===== src/rtl/msrv_32_pkg.sv =====
// rtl/msrv_32_pkg.sv - msrv_32 opcode classes, control-field encodings and the decoded bundle type
package msrv_32_pkg;

    // opcode[6:2] class codes
    localparam logic [4:0] OPC_BRANCH   = 5'b11000;
    localparam logic [4:0] OPC_JAL      = 5'b11011;
    localparam logic [4:0] OPC_JALR     = 5'b11001;
    localparam logic [4:0] OPC_AUIPC    = 5'b00101;
    localparam logic [4:0] OPC_LUI      = 5'b01101;
    localparam logic [4:0] OPC_OP       = 5'b01100;
    localparam logic [4:0] OPC_OP_IMM   = 5'b00100;
    localparam logic [4:0] OPC_LOAD     = 5'b00000;
    localparam logic [4:0] OPC_STORE    = 5'b01000;
    localparam logic [4:0] OPC_SYSTEM   = 5'b11100;
    localparam logic [4:0] OPC_MISC_MEM = 5'b00011;

    localparam logic [2:0] WB_ALU       = 3'b000;
    localparam logic [2:0] WB_LOAD      = 3'b001;
    localparam logic [2:0] WB_IMM       = 3'b010;
    localparam logic [2:0] WB_IADDER    = 3'b011;
    localparam logic [2:0] WB_CSR       = 3'b100;
    localparam logic [2:0] WB_PC_PLUS_4 = 3'b101;

    localparam logic [2:0] IMM_NONE     = 3'b000;
    localparam logic [2:0] IMM_I        = 3'b001;
    localparam logic [2:0] IMM_S        = 3'b010;
    localparam logic [2:0] IMM_B        = 3'b011;
    localparam logic [2:0] IMM_U        = 3'b100;
    localparam logic [2:0] IMM_J        = 3'b101;
    localparam logic [2:0] IMM_CSR      = 3'b110;

    typedef struct packed {
        logic [31:0] pc;
        logic [4:0]  rd;
        logic [4:0]  rs1;
        logic [4:0]  rs2;
        logic [2:0]  funct3;
        logic [2:0]  wb_mux_sel;
        logic [2:0]  imm_type;
        logic [3:0]  alu_opcode;
        logic [2:0]  csr_op;
        logic        alu_src;
        logic        iadder_src;
        logic        csr_wr_en;
        logic        rf_wr_en;
        logic        mem_wr_req;
        logic        is_load;
        logic        is_branch;
        logic        is_muldiv;
        logic        illegal;
    } dec_bundle_t;

endpackage


===== src/rtl/msrv_32_decode_comb.sv =====
// rtl/msrv_32_decode_comb.sv - combinational instruction decode into dec_bundle_t (RV32M via MSRV_RV32M_EN)
module msrv_32_decode_comb
    import msrv_32_pkg::*;
(
    input  logic [31:0]  instr_in,
    input  logic [31:0]  pc_in,
    input  logic         trap_taken_in,
    output dec_bundle_t  bundle_out
);

    logic [4:0] opc;
    logic [2:0] f3;
    logic [6:0] f7;
    logic is_branch, is_jal, is_jalr, is_auipc, is_lui, is_op, is_op_imm;
    logic is_load, is_store, is_system, is_misc_mem, any_cls;
    logic muldiv_enc, op_legal, shift_legal, illegal, is_csr;

    assign opc = instr_in[6:2];
    assign f3  = instr_in[14:12];
    assign f7  = instr_in[31:25];

    assign is_branch   = (opc == OPC_BRANCH);
    assign is_jal      = (opc == OPC_JAL);
    assign is_jalr     = (opc == OPC_JALR);
    assign is_auipc    = (opc == OPC_AUIPC);
    assign is_lui      = (opc == OPC_LUI);
    assign is_op       = (opc == OPC_OP);
    assign is_op_imm   = (opc == OPC_OP_IMM);
    assign is_load     = (opc == OPC_LOAD);
    assign is_store    = (opc == OPC_STORE);
    assign is_system   = (opc == OPC_SYSTEM);
    assign is_misc_mem = (opc == OPC_MISC_MEM);
    assign any_cls     = is_branch | is_jal | is_jalr | is_auipc | is_lui | is_op | is_op_imm
                       | is_load | is_store | is_system | is_misc_mem;

`ifdef MSRV_RV32M_EN
    assign muldiv_enc = is_op & (f7 == 7'b0000001);
`else
    assign muldiv_enc = 1'b0;
`endif

    // Only ADD/SUB and SRL/SRA have a funct7=0100000 variant
    assign op_legal    = (f7 == 7'b0000000)
                       | ((f7 == 7'b0100000) & ((f3 == 3'b000) | (f3 == 3'b101)))
                       | muldiv_enc;
    assign shift_legal = (f3 == 3'b001) ? (f7 == 7'b0000000) :
                         (f3 == 3'b101) ? ((f7 == 7'b0000000) | (f7 == 7'b0100000)) : 1'b1;
    assign illegal     = (instr_in[1:0] != 2'b11) | !any_cls
                       | (is_op & !op_legal) | (is_op_imm & !shift_legal);
    assign is_csr      = is_system & (f3 != 3'b000);

    always_comb begin
        bundle_out            = '0;
        bundle_out.pc         = pc_in;
        bundle_out.rd         = instr_in[11:7];
        bundle_out.rs1        = instr_in[19:15];
        bundle_out.rs2        = instr_in[24:20];
        bundle_out.funct3     = f3;
        bundle_out.wb_mux_sel = {is_csr | is_jal | is_jalr, is_lui | is_auipc,
                                 is_load | is_auipc | is_jal | is_jalr};
        bundle_out.imm_type   = {is_lui | is_auipc | is_jal | is_csr, is_store | is_branch | is_csr,
                                 is_op_imm | is_load | is_jalr | is_branch | is_jal};
        bundle_out.alu_opcode = {((is_op & !muldiv_enc) | (is_op_imm & (f3 == 3'b101))) & instr_in[30], f3};
        bundle_out.csr_op     = is_csr ? f3 : 3'b000;
        bundle_out.alu_src    = instr_in[5];
        bundle_out.iadder_src = is_load | is_store | is_jalr;
        bundle_out.csr_wr_en  = is_csr & !illegal;
        bundle_out.rf_wr_en   = (is_lui | is_auipc | is_jal | is_jalr | is_op | is_op_imm | is_load | is_csr)
                              & !illegal;
        bundle_out.mem_wr_req = is_store & !trap_taken_in & !illegal;
        bundle_out.is_load    = is_load;
        bundle_out.is_branch  = is_branch;
        bundle_out.is_muldiv  = muldiv_enc & !illegal;
        bundle_out.illegal    = illegal;
    end

endmodule


===== src/rtl/msrv_32_decode_stage.sv =====
// rtl/msrv_32_decode_stage.sv - msrv_32 decode stage: bundle FIFO, handshake, flush, illegal counter (MSRV_RV32M_EN)
module msrv_32_decode_stage
    import msrv_32_pkg::*;
#(
    parameter int DEPTH  = 2,
    parameter int PC_W   = 32,
    parameter int ICNT_W = 16
) (
    input  logic              clk_in,
    input  logic              rst_in,
    input  logic              instr_valid_in,
    output logic              instr_ready_out,
    input  logic [31:0]       instr_in,
    input  logic [PC_W-1:0]   pc_in,
    input  logic              flush_in,
    input  logic              trap_taken_in,
    output logic              dec_valid_out,
    input  logic              dec_ready_in,
    output logic [PC_W-1:0]   pc_out,
    output logic [4:0]        rd_out,
    output logic [4:0]        rs1_out,
    output logic [4:0]        rs2_out,
    output logic [2:0]        funct3_out,
    output logic [2:0]        wb_mux_sel_out,
    output logic [2:0]        imm_type_out,
    output logic [3:0]        alu_opcode_out,
    output logic [2:0]        csr_op_out,
    output logic              alu_src_out,
    output logic              iadder_src_out,
    output logic              csr_wr_en_out,
    output logic              rf_wr_en_out,
    output logic              mem_wr_req_out,
    output logic              is_load_out,
    output logic              is_branch_out,
    output logic              is_muldiv_out,
    output logic              illegal_instr_out,
    output logic [ICNT_W-1:0] illegal_cnt_out
);

    localparam int PTR_W = $clog2(DEPTH);
    localparam int CNT_W = PTR_W + 1;

    dec_bundle_t dec_bundle;
    dec_bundle_t head;
    dec_bundle_t mem_q [DEPTH];
    dec_bundle_t mem_d [DEPTH];

    logic [PTR_W-1:0]  wr_ptr_q, wr_ptr_d, rd_ptr_q, rd_ptr_d;
    logic [CNT_W-1:0]  count_q, count_d;
    logic [ICNT_W-1:0] illegal_cnt_q, illegal_cnt_d;
    logic              ready_q, ready_d;
    logic              push, pop;

    msrv_32_decode_comb u_decode_comb (
        .instr_in      (instr_in),
        .pc_in         (32'(pc_in)),
        .trap_taken_in (trap_taken_in),
        .bundle_out    (dec_bundle)
    );

    assign push = instr_valid_in & ready_q & !flush_in;
    assign pop  = (count_q != '0) & dec_ready_in & !flush_in;

    always_comb begin
        mem_d         = mem_q;
        wr_ptr_d      = wr_ptr_q;
        rd_ptr_d      = rd_ptr_q;
        count_d       = count_q;
        illegal_cnt_d = illegal_cnt_q;
        if (flush_in) begin
            wr_ptr_d = '0;
            rd_ptr_d = '0;
            count_d  = '0;
        end else begin
            if (push) begin
                mem_d[wr_ptr_q] = dec_bundle;
                wr_ptr_d        = wr_ptr_q + 1'b1;
            end
            if (pop) begin
                rd_ptr_d = rd_ptr_q + 1'b1;
            end
            count_d = count_q + CNT_W'(push) - CNT_W'(pop);
        end
        if (push && dec_bundle.illegal && !(&illegal_cnt_q)) begin
            illegal_cnt_d = illegal_cnt_q + 1'b1;
        end
        // Ready follows next-cycle occupancy, so a pop while full re-opens it only a cycle later
        ready_d = (count_d != CNT_W'(DEPTH));
    end

    always_ff @(posedge clk_in) begin
        if (rst_in) begin
            for (int i = 0; i < DEPTH; i++) begin
                mem_q[i] <= '0;
            end
            wr_ptr_q      <= '0;
            rd_ptr_q      <= '0;
            count_q       <= '0;
            illegal_cnt_q <= '0;
            ready_q       <= 1'b1;
        end else begin
            mem_q         <= mem_d;
            wr_ptr_q      <= wr_ptr_d;
            rd_ptr_q      <= rd_ptr_d;
            count_q       <= count_d;
            illegal_cnt_q <= illegal_cnt_d;
            ready_q       <= ready_d;
        end
    end

    assign head              = mem_q[rd_ptr_q];
    assign instr_ready_out   = ready_q;
    assign dec_valid_out     = (count_q != '0);
    assign illegal_cnt_out   = illegal_cnt_q;
    assign pc_out            = head.pc[PC_W-1:0];
    assign rd_out            = head.rd;
    assign rs1_out           = head.rs1;
    assign rs2_out           = head.rs2;
    assign funct3_out        = head.funct3;
    assign wb_mux_sel_out    = head.wb_mux_sel;
    assign imm_type_out      = head.imm_type;
    assign alu_opcode_out    = head.alu_opcode;
    assign csr_op_out        = head.csr_op;
    assign alu_src_out       = head.alu_src;
    assign iadder_src_out    = head.iadder_src;
    assign csr_wr_en_out     = head.csr_wr_en;
    assign rf_wr_en_out      = head.rf_wr_en;
    assign mem_wr_req_out    = head.mem_wr_req;
    assign is_load_out       = head.is_load;
    assign is_branch_out     = head.is_branch;
    assign is_muldiv_out     = head.is_muldiv;
    assign illegal_instr_out = head.illegal;

endmodule


===== config.mk =====
export PLATFORM = ihp-sg13g2
export DESIGN_NAME = msrv_32_decode_stage
export DESIGN_NICKNAME = d
export VERILOG_FILES = /design/src/rtl/msrv_32_pkg.sv /design/src/rtl/msrv_32_decode_comb.sv /design/src/rtl/msrv_32_decode_stage.sv
export SDC_FILE = /design/constraint.sdc
export NUM_CORES = 1
export LEC_CHECK = 0
export ABC_AREA = 1
export BUFFER_PORTS_ARGS = -buffer_cell sg13g2_buf_2
export CELL_PAD_IN_SITES_DETAIL_PLACEMENT = 1
export CELL_PAD_IN_SITES_GLOBAL_PLACEMENT = 1
export CORE_MARGIN = 22
export CORE_UTILIZATION = 44
export CTS_BUF_LIST = sg13g2_buf_16
export DETAILED_ROUTE_END_ITERATION = 7
export GPL_TIMING_DRIVEN = 0
export PLACE_DENSITY_LB_ADDON = 0.3
export SYNTH_ARGS = -nofsm -noshare
export SYNTH_HDL_FRONTEND = slang
export SYNTH_SLANG_ARGS = --single-unit

===== constraint.sdc =====
create_clock -name clk_in -period 1.9 [get_ports clk_in]
set_input_delay 0.57 -clock clk_in [delete_from_list [all_inputs] [get_ports clk_in]]
set_output_delay 0.57 -clock clk_in [all_outputs]
set_load 0.005 [all_outputs]

Word level (Yosys, flattened, before mapping):

Index checks and enable logic that the tools add are counted.

* $add $sub $neg: 5
* magnitude comparators: 3
* eq/ne operators: 15
* mux-type cells: 10
* bitwise logic cells: 55
* reduce and logical (&&, ||, !) cells: 18

Operators by type and width (count)
* $mux 72: 4
* $bwmux 144: 1
* $demux 72 s1: 1
* $or 1x1->1: 38
* $eq 5x5->1 const B: 4
* $add 16x1->16 const B: 1
* $reduce_and 16->1: 1
* $eq 5x4->1 const B: 3
* $and 1x1->1: 14
* $eq 5x3->1 const B: 2
* $eq 7x6->1 const B: 1
* $logic_not 1->1: 7
* $logic_not 7->1: 1
* $eq 5x2->1 const B: 1
* $logic_not 5->1: 1
* $ge 2x2->1 const B: 2
* $ne 2x2->1 const B: 2
* $not 1->2: 2
* $eq 3x1->1 const B: 1
* $eq 3x3->1 const B: 1
* $logic_and 1x1->1: 3
* $logic_not 3->1: 1
* $mux 3: 1
* $reduce_bool 3->1: 1
* 10 further kinds: 12

* flip-flop bits (word level): 165
* bits of input ports: 70
* output and inout port bits: 90
* logic and storage cells: 147

Depth between registers and ports, before layout:

Gate-level depths: netlist (run 1).

* depth in word-level cells: 18
* depth in mapped cells: 14
* gate-level depth less buffers: 14

Modules after synthesis:

A second synthesis (run 1) with hierarchy kept.

* cells, all modules: 1075
* area total of the unflattened synthesis: 15427.8 um2

By module, submodules not included
* msrv_32_decode_stage: times used 1, cells an instance 941, area an instance 14360.9 um2, seq. area each 8083.2 um2
* msrv_32_decode_comb: times used 1, cells an instance 134, area an instance 1066.9 um2, seq. area each 0.0 um2

Worst setup path before layout (run 1):

No wires, ideal clock.

* path type: in2reg
* from: input port instr_in[3]
* to: register illegal_cnt_q[3], in the netlist illegal_cnt_out[3]
* setup time: 0.120 ns
* arrival: 1.534 ns
* required time: 1.780 ns
* slack: 0.246 ns
* stages: 14
* path buffers: 0
* cells stage by stage: nor2_2 inv_1 nor2_1 inv_1 nor2_1 nand3_1 nand3_1 nand2b_1 nand2_2 inv_2 nand2_2 nand2_1 nand2_1 nor2_1

* longest elaborated chain between the ends: 17
* elaborated cells on any way between the ends: 29
* those cells by class: eq/ne: 10; bitwise: 15; reduce/logical: 4

RTL lines
* start, declared: RTL line msrv_32_decode_stage.sv:13 `input logic [31:0] instr_in,`
* $eq 5x5->1, on equally long branches: RTL line msrv_32_decode_comb.sv:22, msrv_32_decode_comb.sv:23
* $or 1x1->1 (6 in series): RTL line msrv_32_decode_comb.sv:33 `assign any_cls = is_branch | is_jal | is_jalr | is_auipc | is_lui | is_op | is_op_imm`
* $or 1x1->1 (4 in series): RTL line msrv_32_decode_comb.sv:34 `| is_load | is_store | is_system | is_misc_mem;`
* $logic_not 1->1: RTL line msrv_32_decode_comb.sv:48 `assign illegal = (instr_in[1:0] != 2'b11) | !any_cls`
* $or 1x1->1: RTL line msrv_32_decode_comb.sv:48
* $or 1x1->1: RTL line msrv_32_decode_comb.sv:49 `| (is_op & !op_legal) | (is_op_imm & !shift_legal);`
* $or 1x1->1 (*): RTL line msrv_32_decode_comb.sv:49
* $logic_and 1x1->1 (*) (2 in series): RTL line msrv_32_decode_stage.sv:84 `if (push && dec_bundle.illegal && !(&illegal_cnt_q)) begin`
* end signal, assigned: RTL line msrv_32_decode_stage.sv:106 `illegal_cnt_q <= illegal_cnt_d;`
* end, declared: RTL line msrv_32_decode_stage.sv:50 `logic [ICNT_W-1:0] illegal_cnt_q, illegal_cnt_d;`

Mark *: on every way between the ends. The rest lies on a longest branch, timed or not.
A chain may end at the register's enable or synchronous reset.

Worst setup path after layout (run 1):

* from: input port instr_valid_in
* to: register mem_q[143] in the netlist's numbering

* longest elaborated chain between the ends: 3

RTL lines
* start, declared: RTL line msrv_32_decode_stage.sv:11 `input logic instr_valid_in,`
* $and 1x1->1 (2 in series): RTL line msrv_32_decode_stage.sv:61 `assign push = instr_valid_in & ready_q & !flush_in;`
* $reduce_and 2->1 (no line)
* end signal, assigned: RTL line msrv_32_decode_stage.sv:102 `mem_q <= mem_d;`
* end, declared: RTL line msrv_32_decode_stage.sv:45 `dec_bundle_t mem_q [DEPTH];`

No other way between the ends.

==> summary by stage, run 1 <==
STA
Of the available clock period, the critical path in the final layout requires 95.7%. The worst hold slack across all endpoints is about 0.28 ns. The total of endpoints with negative setup slack in the final report is 0. The number of max-fanout violations in the final report is 1. The pin slew with the least headroom to its limit is around 0.28 ns. The final hold violation count was 0. The max-slew violation count is 0. The final critical delay including setup and external delays is between 1.5 and 2 ns. Clock skew on the completed layout was measured at around 0.0070 ns. Summed over all failing endpoints, the final setup total negative slack is 0 ns. The worst max-slew margin expressed relative to the limit is between 80% and 90%. Derived from the worst setup path, the maximum achievable clock frequency is between 0.5 and 0.6 GHz.

Global route
In the global route stage, overall resource usage came out at approximately a tenth. The global-route wire length before repair is roughly 58000 µm. The via count of the first global-routing pass came to 7878. The maximum number of pins on one net before global-route repair is 17. Global routing finished with a remaining overflow of 0.

The number of antenna violations at the first check in global routing is 0.

Finish
Cells with a size suffix above 1 make up between 10% and 20% of the layout. After filler insertion, the fill cell instance count of the layout stands at 2066. The top cell types in the final layout, fill and taps aside, are o21ai_1, buf_2, tiehi, dfrbpq_1, a21oi_1. 0 antenna diodes ended up in the layout. After the last flow step, the layout net total stands at 1419. Leaving out fill and tap cells, the most frequent cell in the layout is o21ai_1. Compared with the post-synthesis result, the final layout area differs by 40.5%. Once layout is complete, the cells apart from fillers number between 1000 and 1500.

Drt
The detailed router placed 7441 vias in this run. Using the TritonRoute via totals, the vias-per-cell ratio works out to about 5.5. The detail route stage leaves a number of antenna-violating nets equal to 0.

The first TritonRoute pass finished after 4 iterations. The detailed router's first-iteration violation count is around 400. After detailed routing, the average wire length per cell comes to 28.8 µm. Wires add up to roughly 40000 µm. After detailed routing, the number of remaining DRC violations is 0.

CTS
In this run the number of H-tree levels came out at 5. The TritonCTS clock tree is built. The tree is rooted in a buf_16.

The CTS sink count is between 150 and 200. At the later pin of the worst-skew pair, clock insertion delay measures between 0.2 and 0.3 ns. After clock tree synthesis, the clock-pin slew on the worst setup and hold paths is around 0.02 ns. Hold repair after CTS inserted 0 buffers. In this run, CTS created clock tree buffers numbering 49. The maximum clock insertion buffer count is 3.

Job
Across the run, the number of max-cap violations was 0.

Worst setup path
The kind of cell adding the most delay to the critical path is buffers and inverters. The signal on the critical path passes through buf_2 -> nand2_1 -> nor2_1 -> inv_1 -> nor2_1 -> buf_2 -> inv_1 -> buf_1 -> buf_2 -> buf_1 -> buf_1 -> o21ai_1 -> a21oi_1. The largest single stage delay on the critical path is between 0.15 and 0.2 ns. The worst setup path is launched from an input pin. STA classifies the critical path endpoint as a register. Of all nets on the critical path, the largest fanout is 8. For this design, the slowest cell found on the critical path is buf_1.

Together, buffers and inverters on the worst path number 8. For the worst setup path, the data arrival time is 1.97 ns. The class of the most critical setup path is input pin to register. The critical path data required time is ~2 ns.

Yosys
The share of the Yosys chip area taken by registers is 55.2%. The gate count after technology mapping is approximately 900. The synthesized netlist occupies a cell area of 13900 µm².

For this run, the number of Yosys warnings is 1. The number of distinct standard cells referenced by the synthesized netlist is 31. Counting flops and latches in the post-synthesis netlist gives 157. Averaged over all synthesized cells, the footprint is between 15 and 20 µm². Among all flip-flop cells after synthesis, the most frequent one is dfrbpq_1.

Floorplan
In this run the horizontal extent of the chip is 222 µm. The effective utilization at floorplan is 45.1%. The floorplan has 46 rows. The die covers 49200 µm². The die is approximately 220 µm tall.

The placeable core region is just over 30000 µm². The flow inserted 0 tap cells. The count of pins on the block boundary is 160.

Power and ir drop
Dividing total power by cell area gives a power density of 527 nW/µm². The post-route total power is around 10000 µW. The total leakage power is between 0.7 and 0.8 µW. VDD sags by at most ~10000 µV.

Place
The total instance count after detailed placement is approximately 1300. Detailed placement finished with a half-perimeter wire length of approximately 29000 µm. In this run the tool buffered the top-level ports with roughly 160 buffer cells.

The weighted congestion at the end of routability-driven global placement is roughly 0.54.

Outcome
The checks that failed: fanout limit. The flow ran to the end, but the final reports show violations.

Hold path
The worst min-delay path category is register to register.
Yosys cell counts (all sizes together) (6+ instances only):
cell type / count / area, µm²
o21ai: 187 / 1700
dfrbpq: 157 / 7690
a21oi: 149 / 1380
inv: 140 / 764
nand2: 95 / 708
buf: 66 / 512
nor2: 28 / 207
nand3: 20 / 181
mux2: 18 / 327
nor3: 11 / 129
xnor2: 6 / 87.1
layer usage:
layer   wire, µm  GRT usage [%]  part of all wire, %  vias up
Metal5        60              0                 0.15        -
Metal4      1090          0.109                  2.8        7
Metal3     15900           15.1                   41      162
Metal2     21900           28.3                   56     3438
Metal1         -              -                    -     3834
metrics by stage:
stage / util, % / worst slack, ns / instance area (µm²)
2_1_floorplan: - / 0.246 / 15100
3_3_place_gp: 53.4 / -0.252 / 16500
3_5_place_dp: 54.8 / -0.366 / 16900
4_1_cts: 62.9 / 0.00586 / 19400
5_1_grt: 63.3 / -0.0116 / 19600
6_report: 63.3 / 0.0818 / 19600
kinds of logic (layout without fill, tap and decap cells):
| logic type | after synthesis | count (layout) | synth area share (%) |
|---|---|---|---|
| flops | 157 | 157 | 55.2 |
| simple gates | 169 | 169 | 9.94 |
| buf+inv | 206 | 501 | 9.16 |
| other cells | 2 | 158 | 0.104 |
| mux | 18 | 18 | 2.35 |
| compound gates | 340 | 340 | 22.5 |
| xor+xnor | 7 | 7 | 0.730 |
tightest hold or removal path: stages (launching register included):
cell and delay (ns):
dfrbpq_1 0.17, inv_1 0.03, a21oi_1 0.05
state kept, by name, indices dropped and copies added (netlist names):
| signal | flops |
|---|---|
| wr_ptr_q | 1 |
| rd_ptr_q | 1 |
| instr_ready_out | 1 |
| mem_q | 136 |
| count_q | 2 |
| illegal_cnt_out | 16 |
path summary, 6_finish.rpt:
| check | startpoint | to | slack (ns) | cells past startpoint |
|---|---|---|---|---|
| setup / recovery | instr_valid_in | mem_q[143] | 0.08 | 13 |
| hold / removal | mem_q[64] | mem_q[64] | 0.28 | 2 |
| setup reg to reg | illegal_cnt_out[0] | illegal_cnt_out[9] | 0.12 | 15 |
| hold reg to reg | mem_q[64] | mem_q[64] | 0.28 | 2 |
what timing repair did:
action	CTS	global route
gates resized for setup	33	17
pin swaps	5	13
endpoints found under the setup margin	91	69
setup buffers	18	12
report_power, final:
part           switching, µW  internal (µW)
registers               27.9           4630
clock network           1370           3740
logic                    341            204
final cells by class:
| class | count | area (µm²) | area share (%) |
|---|---|---|---|
| clock inverter | 3 | 16.3 | 0.0835 |
| tie | 158 | 1150 | 5.86 |
| timing repair buffer | 244 | 2220 | 11.3 |
| clock buffer | 49 | 2220 | 11.4 |
| inverter | 140 | 766 | 3.91 |
| multi-input combinational | 534 | 4960 | 25.3 |
| sequential | 157 | 7700 | 39.4 |
| buffer | 65 | 535 | 2.74 |
Note: power is estimated with default switching activity, not from simulation.
==> run 2: changes to the inputs <==
--- a/config.mk
+++ b/config.mk
@@ -15,6 +15,8 @@
 export DETAILED_ROUTE_END_ITERATION = 7
 export GPL_TIMING_DRIVEN = 0
 export PLACE_DENSITY_LB_ADDON = 0.3
+export RECOVER_POWER = 25
 export SYNTH_ARGS = -nofsm -noshare
 export SYNTH_HDL_FRONTEND = slang
 export SYNTH_SLANG_ARGS = --single-unit
+export TNS_END_PERCENT = 100
==> run 2 against run 1 <==
The run still ends with fanout limit unresolved. Critical path depth is the same. Clock power barely moved. Sequential power is essentially flat. Final area fell by 0.19%. Clock skew about the same. Worst setup slack worse by 0.0035 ns. Sequential share of layout area grew 0.077 points. Cell count unchanged. Critical endpoint unchanged.
==> summary by stage, run 2 (synthesis results as in run 1) <==
Global route
The overall fraction of global-route tracks in use came to 10.5% (unchanged). The global-route wire length before repair was 58100 µm (unchanged). The via count of the first global-routing pass is 7878 (unchanged). The total overflow reported by the global router is 0 (unchanged). The maximum number of pins on one net before global-route repair is 17 (unchanged). The number of antenna violations at the first check in global routing was 0 (unchanged).

Drt
The final routed wire length divided by cell count came to 28.8 µm (about the same). The number of remaining DRC errors is 0 (unchanged). The detailed-route via count was 7457 (+0.22%). The detail-routed via count per cell is 5.52 (+0.22%). The Metal2 wire length is 21800 µm (-0.36%).

The detailed router's first-iteration violation count is 421 (+2.2%). The total routed wirelength came to 38900 µm (about the same). The total iterations of the first detailed-routing run was 4 (unchanged).

The detailed-routed wire length on Metal3 is 15900 µm (about the same). The remaining antenna violation count after routing is 0 (unchanged). The Metal4 wire length is 1160 µm (+7.0%).

CTS
The TritonCTS clock tree is built. The CTS sink count came to 157 (unchanged). The number of buffers inserted during clock tree synthesis is 49 (unchanged).

The maximum clock insertion buffer count is 3 (unchanged). The number of hold buffers added after cts came to 0 (unchanged). The library cell used as clock root buffer is buf_16. The worst-skew pair later-pin latency came to 0.29 ns (about the same). The number of levels in the clock H-tree is 5 (unchanged). The clock transition time at the flip-flop clock pins of the worst setup and hold paths is 0.02 ns (about the same).

Floorplan
The vertical extent of the die is 222 µm (unchanged). The die area is 49200 µm² (unchanged). The tapcell count is 0 (unchanged). The count of pins on the block boundary is 160 (unchanged). The width of the chip is 222 µm (unchanged). The count of standard-cell rows is 46 (unchanged). The effective utilization at floorplan is 45.1% (unchanged).

The placeable core region is 30900 µm² (unchanged).

STA
The worst max-slew margin expressed relative to the limit is 89.0% (+0.12 points). The highest attainable clock frequency came to 0.549 GHz (-0.19%). The worst hold slack across all endpoints is 0.285 ns (-0.00000700 ns). The final cycle utilization of the critical path is 95.9% (+0.18 points). The pin slew with the least headroom to its limit is 0.277 ns (-0.00299 ns).

The final critical delay including setup and external delays is 1.82 ns (+0.00345 ns). The max-slew violation count is 0 (unchanged). The final hold violation count was 0 (unchanged). The number of max-fanout violations in the final report is 1 (unchanged). The total of endpoints with negative setup slack in the final report was 0 (unchanged). The setup skew after layout is 0.00700 ns (+0.000000970 ns).

Power and ir drop
The power density normalized to cell area was 528 nW/µm² (+0.18%). The total leakage power is 0.702 µW (about the same). The switching power of the nets is 1740 µW (about the same).

The share of power burned in combinational logic is 5.3% (about the same). The register share of total power came to 45.2% (about the same). The net switching fraction of the power came to 16.9% (about the same). The cell-internal power is 8570 µW (about the same). The part of the power in the clock network was 49.5% (about the same). The maximum ir drop on the vdd rail is 9990 µV (about the same).

Worst setup path
The critical path data required time is 2.06 ns (about the same). The class of the most critical setup path is input pin to register. STA classifies the critical path startpoint as an input pin. The endpoint class of the critical path is a register.

The critical path arrival is 1.98 ns (about the same). The highest fanout seen on the critical path is 8 (unchanged).

Finish
The post-layout instance area is 19500 µm² (-0.19%). Counting flops per register, the top entry is mem_q. The final non-filler cell total is 1350 (unchanged). The share of layout cells above drive strength 1 is 17.7% (-1.6 points). The final net count is 1419 (unchanged).

Leaving out fill and tap cells, the most frequent cell in the layout is o21ai_1. The flip-flop count of the largest register, all copies and words added is 136 (unchanged). In the layout the commonest cells are o21ai_1, tiehi, dfrbpq_1, buf_2. The antenna cell count is 0 (unchanged). The layout-stage area growth over the synthesis result is 40.2%.

The number of filler instances in the final layout was 2078 (+0.58%).

Place
The total instance count after detailed placement came to 1272 (unchanged). The quantity of I/O buffers inserted on ports is 157 (unchanged). The weighted congestion at the end of routability-driven global placement is 0.537 (unchanged). The area of placed instances is 16900 µm² (unchanged). The estimated wirelength of the detail-placed design is 28600 µm (unchanged).

Outcome
The checks that failed: fanout limit. The flow ran to the end, but the final reports show violations.

Job
The number of violations of the max-capacitance limit is 0 (unchanged).

Hold path
The worst min-delay path category is register to register.
-- run 2: cell count changes in the layout (fill, tap and decap cells not counted) --
| cell | before | now |
|---|---|---|
| buf_1 | 123 | 144 |
| buf_2 | 169 | 148 |
-- run 2: area by class of cell --
cell class | count | area [µm²] | share of cell area, %
flip-flops and latches | 157 | 7700 | 39.4
multi-input cells | 534 | 4960 | 25.4
clock buffers | 49 | 2220 | 11.4
repair buffers | 244 | 2180 | 11.2
tie cells | 158 | 1150 | 5.87
inverters | 140 | 766 | 3.92
plain buffers | 65 | 535 | 2.74
clock inverters | 3 | 16.3 | 0.0837
-- run 2: final timing paths --
check                      from            endpoint  slack, ns  cells past startpoint
max              instr_valid_in          mem_q[143]       0.08                     13
min                   mem_q[64]           mem_q[64]       0.28                      2
max reg2reg  illegal_cnt_out[0]  illegal_cnt_out[9]       0.12                     15
min reg2reg           mem_q[64]           mem_q[64]       0.28                      2
-- run 2: timing repair --
action / 4_1_cts / 5_1_grt
resized for setup: 33 / 17
endpoints found under the hold margin: 0 / 0
endpoints found under the setup margin: 91 / 69
pin swaps: 5 / 13
setup buffers: 18 / 12
-- run 2: stage by stage --
| step | setup TNS [ns] | setup WS [ns] | utilization (%) | total power [µW] |
|---|---|---|---|---|
| 2_1_floorplan | 0 | 0.246 | - | 4940 |
| 3_3_place_gp | -6.79 | -0.252 | 53.4 | 5170 |
| 3_5_place_dp | -17.03 | -0.366 | 54.8 | 5210 |
| 4_1_cts | 0 | 0.00586 | 62.9 | 10300 |
| 5_1_grt | -0.0115 | -0.0115 | 63.2 | 10500 |
| 6_report | 0 | 0.0784 | 63.2 | 10300 |
-- run 2: layer usage --
metal	vias to the layer above	share of wire [%]	track usage (%)
Metal5	-	0.15	0
Metal4	7	3.0	0.109
Metal3	175	41	15.1
Metal2	3440	56	28.3
Metal1	3835	-	-
-- run 2: worst max-delay path, stage by stage --
cell     delay, ns
buf_2         0.05
nand2_1       0.06
nor2_1        0.16
inv_1         0.09
nor2_1        0.06
buf_2         0.14
inv_1         0.06
buf_1         0.11
buf_2         0.16
buf_1         0.14
buf_1         0.19
o21ai_1       0.13
a21oi_1       0.06
-- run 2: power by group through the flow --
stage	logic, µW	clock network, µW	registers, µW
2_1_floorplan	260	0	4680
3_3_place_gp	487	0	4690
3_5_place_dp	521	0	4690
4_1_cts	538	5120	4660
5_1_grt	611	5270	4670
6_report	544	5110	4660
==> run 3: changes to the inputs <==
--- a/config.mk
+++ b/config.mk
@@ -11,11 +11,12 @@
 export CELL_PAD_IN_SITES_GLOBAL_PLACEMENT = 1
 export CORE_MARGIN = 22
 export CORE_UTILIZATION = 44
-export CTS_BUF_LIST = sg13g2_buf_16
+export CTS_BUF_LIST = sg13g2_buf_4 sg13g2_buf_8 sg13g2_buf_16
 export DETAILED_ROUTE_END_ITERATION = 7
 export GPL_TIMING_DRIVEN = 0
 export PLACE_DENSITY_LB_ADDON = 0.3
 export RECOVER_POWER = 25
+export SLEW_MARGIN = 30
 export SYNTH_ARGS = -nofsm -noshare
 export SYNTH_HDL_FRONTEND = slang
 export SYNTH_SLANG_ARGS = --single-unit
==> run 3 against run 2 <==
Register-to-register slack got worse by 0.04 ns. Hold slack about the same. Die area unchanged. Utilization decreased by 2.1 points. Fmax increased by 0.29%. Clock-buffer cell count unchanged. Global-route usage decreased by 0.39 points. Wire length decreased by 3.1%. Total power decreased by 14%. Sequential share of layout area increased by 1.4 points. First-iteration DRC count decreased by 13%. The run still ends with fanout limit unresolved.
==> summary by stage, run 3 (synthesis results as in run 1) <==
Global route
The number of antenna violations at the first check in global routing was 0 (unchanged). The total overflow reported by the global router was 0 (unchanged). The via count of the first global-routing pass is 7851 (-0.34%). The maximum number of pins on one net before global-route repair is 17 (unchanged). The global-route wire length before repair is 56400 µm (-2.8%). The overall fraction of global-route tracks in use was 10.1% (-0.39 points).

Drt
The detailed-route via count is 7394 (-0.84%). The remaining antenna violation count after routing came to 0 (unchanged). The total iterations of the first detailed-routing run is 5 (+1). The number of remaining DRC errors came to 0 (unchanged).

The detailed router's first-iteration violation count is 366 (-13%). The final routed wire length divided by cell count is 27.9 µm (-3.4%). The detail-routed via count per cell is 5.46 (-1.1%). The total routed wirelength was 37700 µm (-3.1%).

STA
The setup skew after layout is 0.00723 ns (+0.000227 ns). The max-slew violation count is 0 (unchanged). The highest attainable clock frequency came to 0.551 GHz (+0.29%). The total of endpoints with negative setup slack in the final report is 0 (unchanged).

The worst hold slack across all endpoints is 0.285 ns (+0.000219 ns). The final critical delay including setup and external delays is 1.82 ns (-0.00531 ns). The pin slew with the least headroom to its limit is 0.273 ns (-0.00370 ns). The number of max-fanout violations in the final report was 1 (unchanged). The setup slack after layout came to 0.0837 ns (+0.00531 ns).

The final hold violation count is 0 (unchanged). The final cycle utilization of the critical path is 95.6% (-0.28 points). The worst max-slew margin expressed relative to the limit is 89.1% (+0.15 points).

Floorplan
The tapcell count is 0 (unchanged). The placeable core region was 30900 µm² (unchanged). The count of standard-cell rows was 46 (unchanged). The count of pins on the block boundary is 160 (unchanged). The effective utilization at floorplan is 45.1% (unchanged). The width of the chip is 222 µm (unchanged). The vertical extent of the die is 222 µm (unchanged). The die area is 49200 µm² (unchanged).

Place
The quantity of I/O buffers inserted on ports is 157 (unchanged). The estimated wirelength of the detail-placed design was 28600 µm (unchanged). The total instance count after detailed placement is 1272 (unchanged). The area of placed instances is 16900 µm² (unchanged).

The weighted congestion at the end of routability-driven global placement is 0.537 (unchanged). The pre-CTS worst setup slack came to -0.366 ns (unchanged).

Finish
The post-layout instance area was 18900 µm² (-3.3%). The final net count came to 1423 (+0.28%). The top cell types in the final layout, fill and taps aside, are o21ai_1, tiehi, buf_2, dfrbpq_1, a21oi_1. The layout-stage area growth over the synthesis result is 35.6%. The share of layout cells above drive strength 1 is 18.5% (+0.83 points). The commonest non-fill, non-tap cell in the layout is o21ai_1. The antenna cell count is 0 (unchanged). The flip-flop count of the largest register, all copies and words added is 136 (unchanged). The final non-filler cell total came to 1354 (+0.30%). The register with the most flip-flops is mem_q. The number of filler instances in the final layout is 2141 (+3.0%).

CTS
The number of hold buffers added after cts is 0 (unchanged). The maximum clock insertion buffer count is 3 (unchanged). The number of levels in the clock H-tree is 5 (unchanged). Clock tree synthesis selected as its root buffer the cell buf_8. The CTS sink count is 157 (unchanged). TritonCTS built the clock tree.

The clock transition time at the flip-flop clock pins of the worst setup and hold paths came to 0.03 ns (about the same). The worst-skew pair later-pin latency is 0.37 ns (+0.08 ns). The number of buffers inserted during clock tree synthesis came to 49 (unchanged).

Worst setup path
The number of cells on the worst reg-to-reg path was 15 (unchanged). The launching element of the worst setup path is illegal_cnt_out[0]. The cell type with the highest occurrence count on the critical path is nor3_2. The startpoint identified for the worst register-to-register timing path is illegal_cnt_out[0]. The reg2reg setup slack was 0.08 ns (-0.04 ns).

The class of the most critical setup path is register to register. The highest fanout seen on the critical path came to 8 (unchanged). Walking the worst path, the cells encountered are nand2_2 -> nor3_2 -> nand4_1 -> buf_1 -> nor3_2 -> nand4_1 -> buf_2 -> nor3_2 -> nand3_1 -> buf_8 -> buf_8 -> buf_4 -> nand3_1 -> nand2_1 -> nor2b_2. The kind of cell adding the most delay to the critical path is simple AND/OR/NAND/NOR gates. The worst setup path is launched from a register. The worst setup path is captured at a register. The capturing point of the worst reg2reg path is illegal_cnt_out[9].

The critical path arrival is 2.07 ns (+0.09 ns). The worst stage delay on the critical path is 0.20 ns (about the same). The critical path data required time came to 2.15 ns (+0.09 ns).

The slowest stage cell on the critical path is dfrbpq_2. The buffers plus inverters on the worst setup path came to 5 (-3).

Power and ir drop
The power density normalized to cell area is 469 nW/µm² (-11%). The switching power of the nets is 1510 µW (-13%). The total leakage power is 0.718 µW (+2.4%). The maximum ir drop on the vdd rail is 7550 µV (-24%).

The part of the power in the clock network is 41.3% (-8.2 points). The net switching fraction of the power is 17.1% (+0.21 points). The register share of total power is 52.6% (+7.4 points). The post-route total power is 8850 µW (-14%). The share of power burned in combinational logic came to 6.1% (+0.8 points).

The cell-internal power is 7330 µW (-14%).

Job
The number of violations of the max-capacitance limit is 0 (unchanged).

Hold path
The worst hold path startpoint is mem_q[39]. For hold timing, the worst endpoint is mem_q[39]. The number of cells on the worst hold path is 2 (unchanged). The min-delay analysis places its worst path in the category register to register.

Outcome
The final reports fail on fanout limit. The flow ran to the end, but the final reports show violations.
[run 3: what timing repair did]
action	in CTS	in global routing
resized for setup	34	25
pin swaps	8	16
setup buffers	23	14
endpoints found under the setup margin	72	68
[run 3: worst min-delay path, stage by stage, from the launching register on]
cell	delay [ns]
dfrbpq_1	0.17
inv_1	0.03
a21oi_1	0.05
[run 3: how the worst max path moves through the flow]
stage                              end  slack, ns  depth (start not counted)
floorplan           illegal_cnt_out[3]       0.25                         14
global placement    illegal_cnt_out[3]      -0.25                         14
detailed placement  illegal_cnt_out[3]      -0.37                         16
CTS                 illegal_cnt_out[9]      0.001                         13
global route        illegal_cnt_out[9]      -0.08                         15
finish              illegal_cnt_out[9]       0.08                         15
[run 3: final cells by class]
| cell class | count | area, µm² | area share [%] |
|---|---|---|---|
| buffer | 64 | 557 | 2.95 |
| clock buffer | 49 | 1500 | 7.97 |
| clock inverter | 3 | 16.3 | 0.0865 |
| inverter | 140 | 767 | 4.07 |
| multi-input combinational | 534 | 4960 | 26.3 |
| sequential | 157 | 7700 | 40.8 |
| tie | 158 | 1150 | 6.07 |
| timing repair buffer | 249 | 2230 | 11.8 |
[run 3: layer usage]
layer,share of wire (%),GRT usage (%),vias up,wire (µm)
Metal1,-,-,3845,-
Metal2,56,26.8,3439,21000
Metal3,42,15.0,110,15800
Metal4,2.3,0.0637,0,872
Metal5,0,0,-,0
[run 3: stage by stage]
stage	TNS [ns]	util, %
floorplan	0	-
global placement	-6.79	53.4
detailed placement	-17.03	54.8
CTS	0	60.6
global route	-0.183	61.1
finish	0	61.1
[run 3: power groups by stage]
stage | Clock [µW] | Sequential [µW] | Combinational [µW]
6_report | 3650 | 4660 | 540
5_1_grt | 3820 | 4660 | 608
4_1_cts | 3670 | 4650 | 530
3_5_place_dp | 0 | 4690 | 521
3_3_place_gp | 0 | 4690 | 487
2_1_floorplan | 0 | 4680 | 260
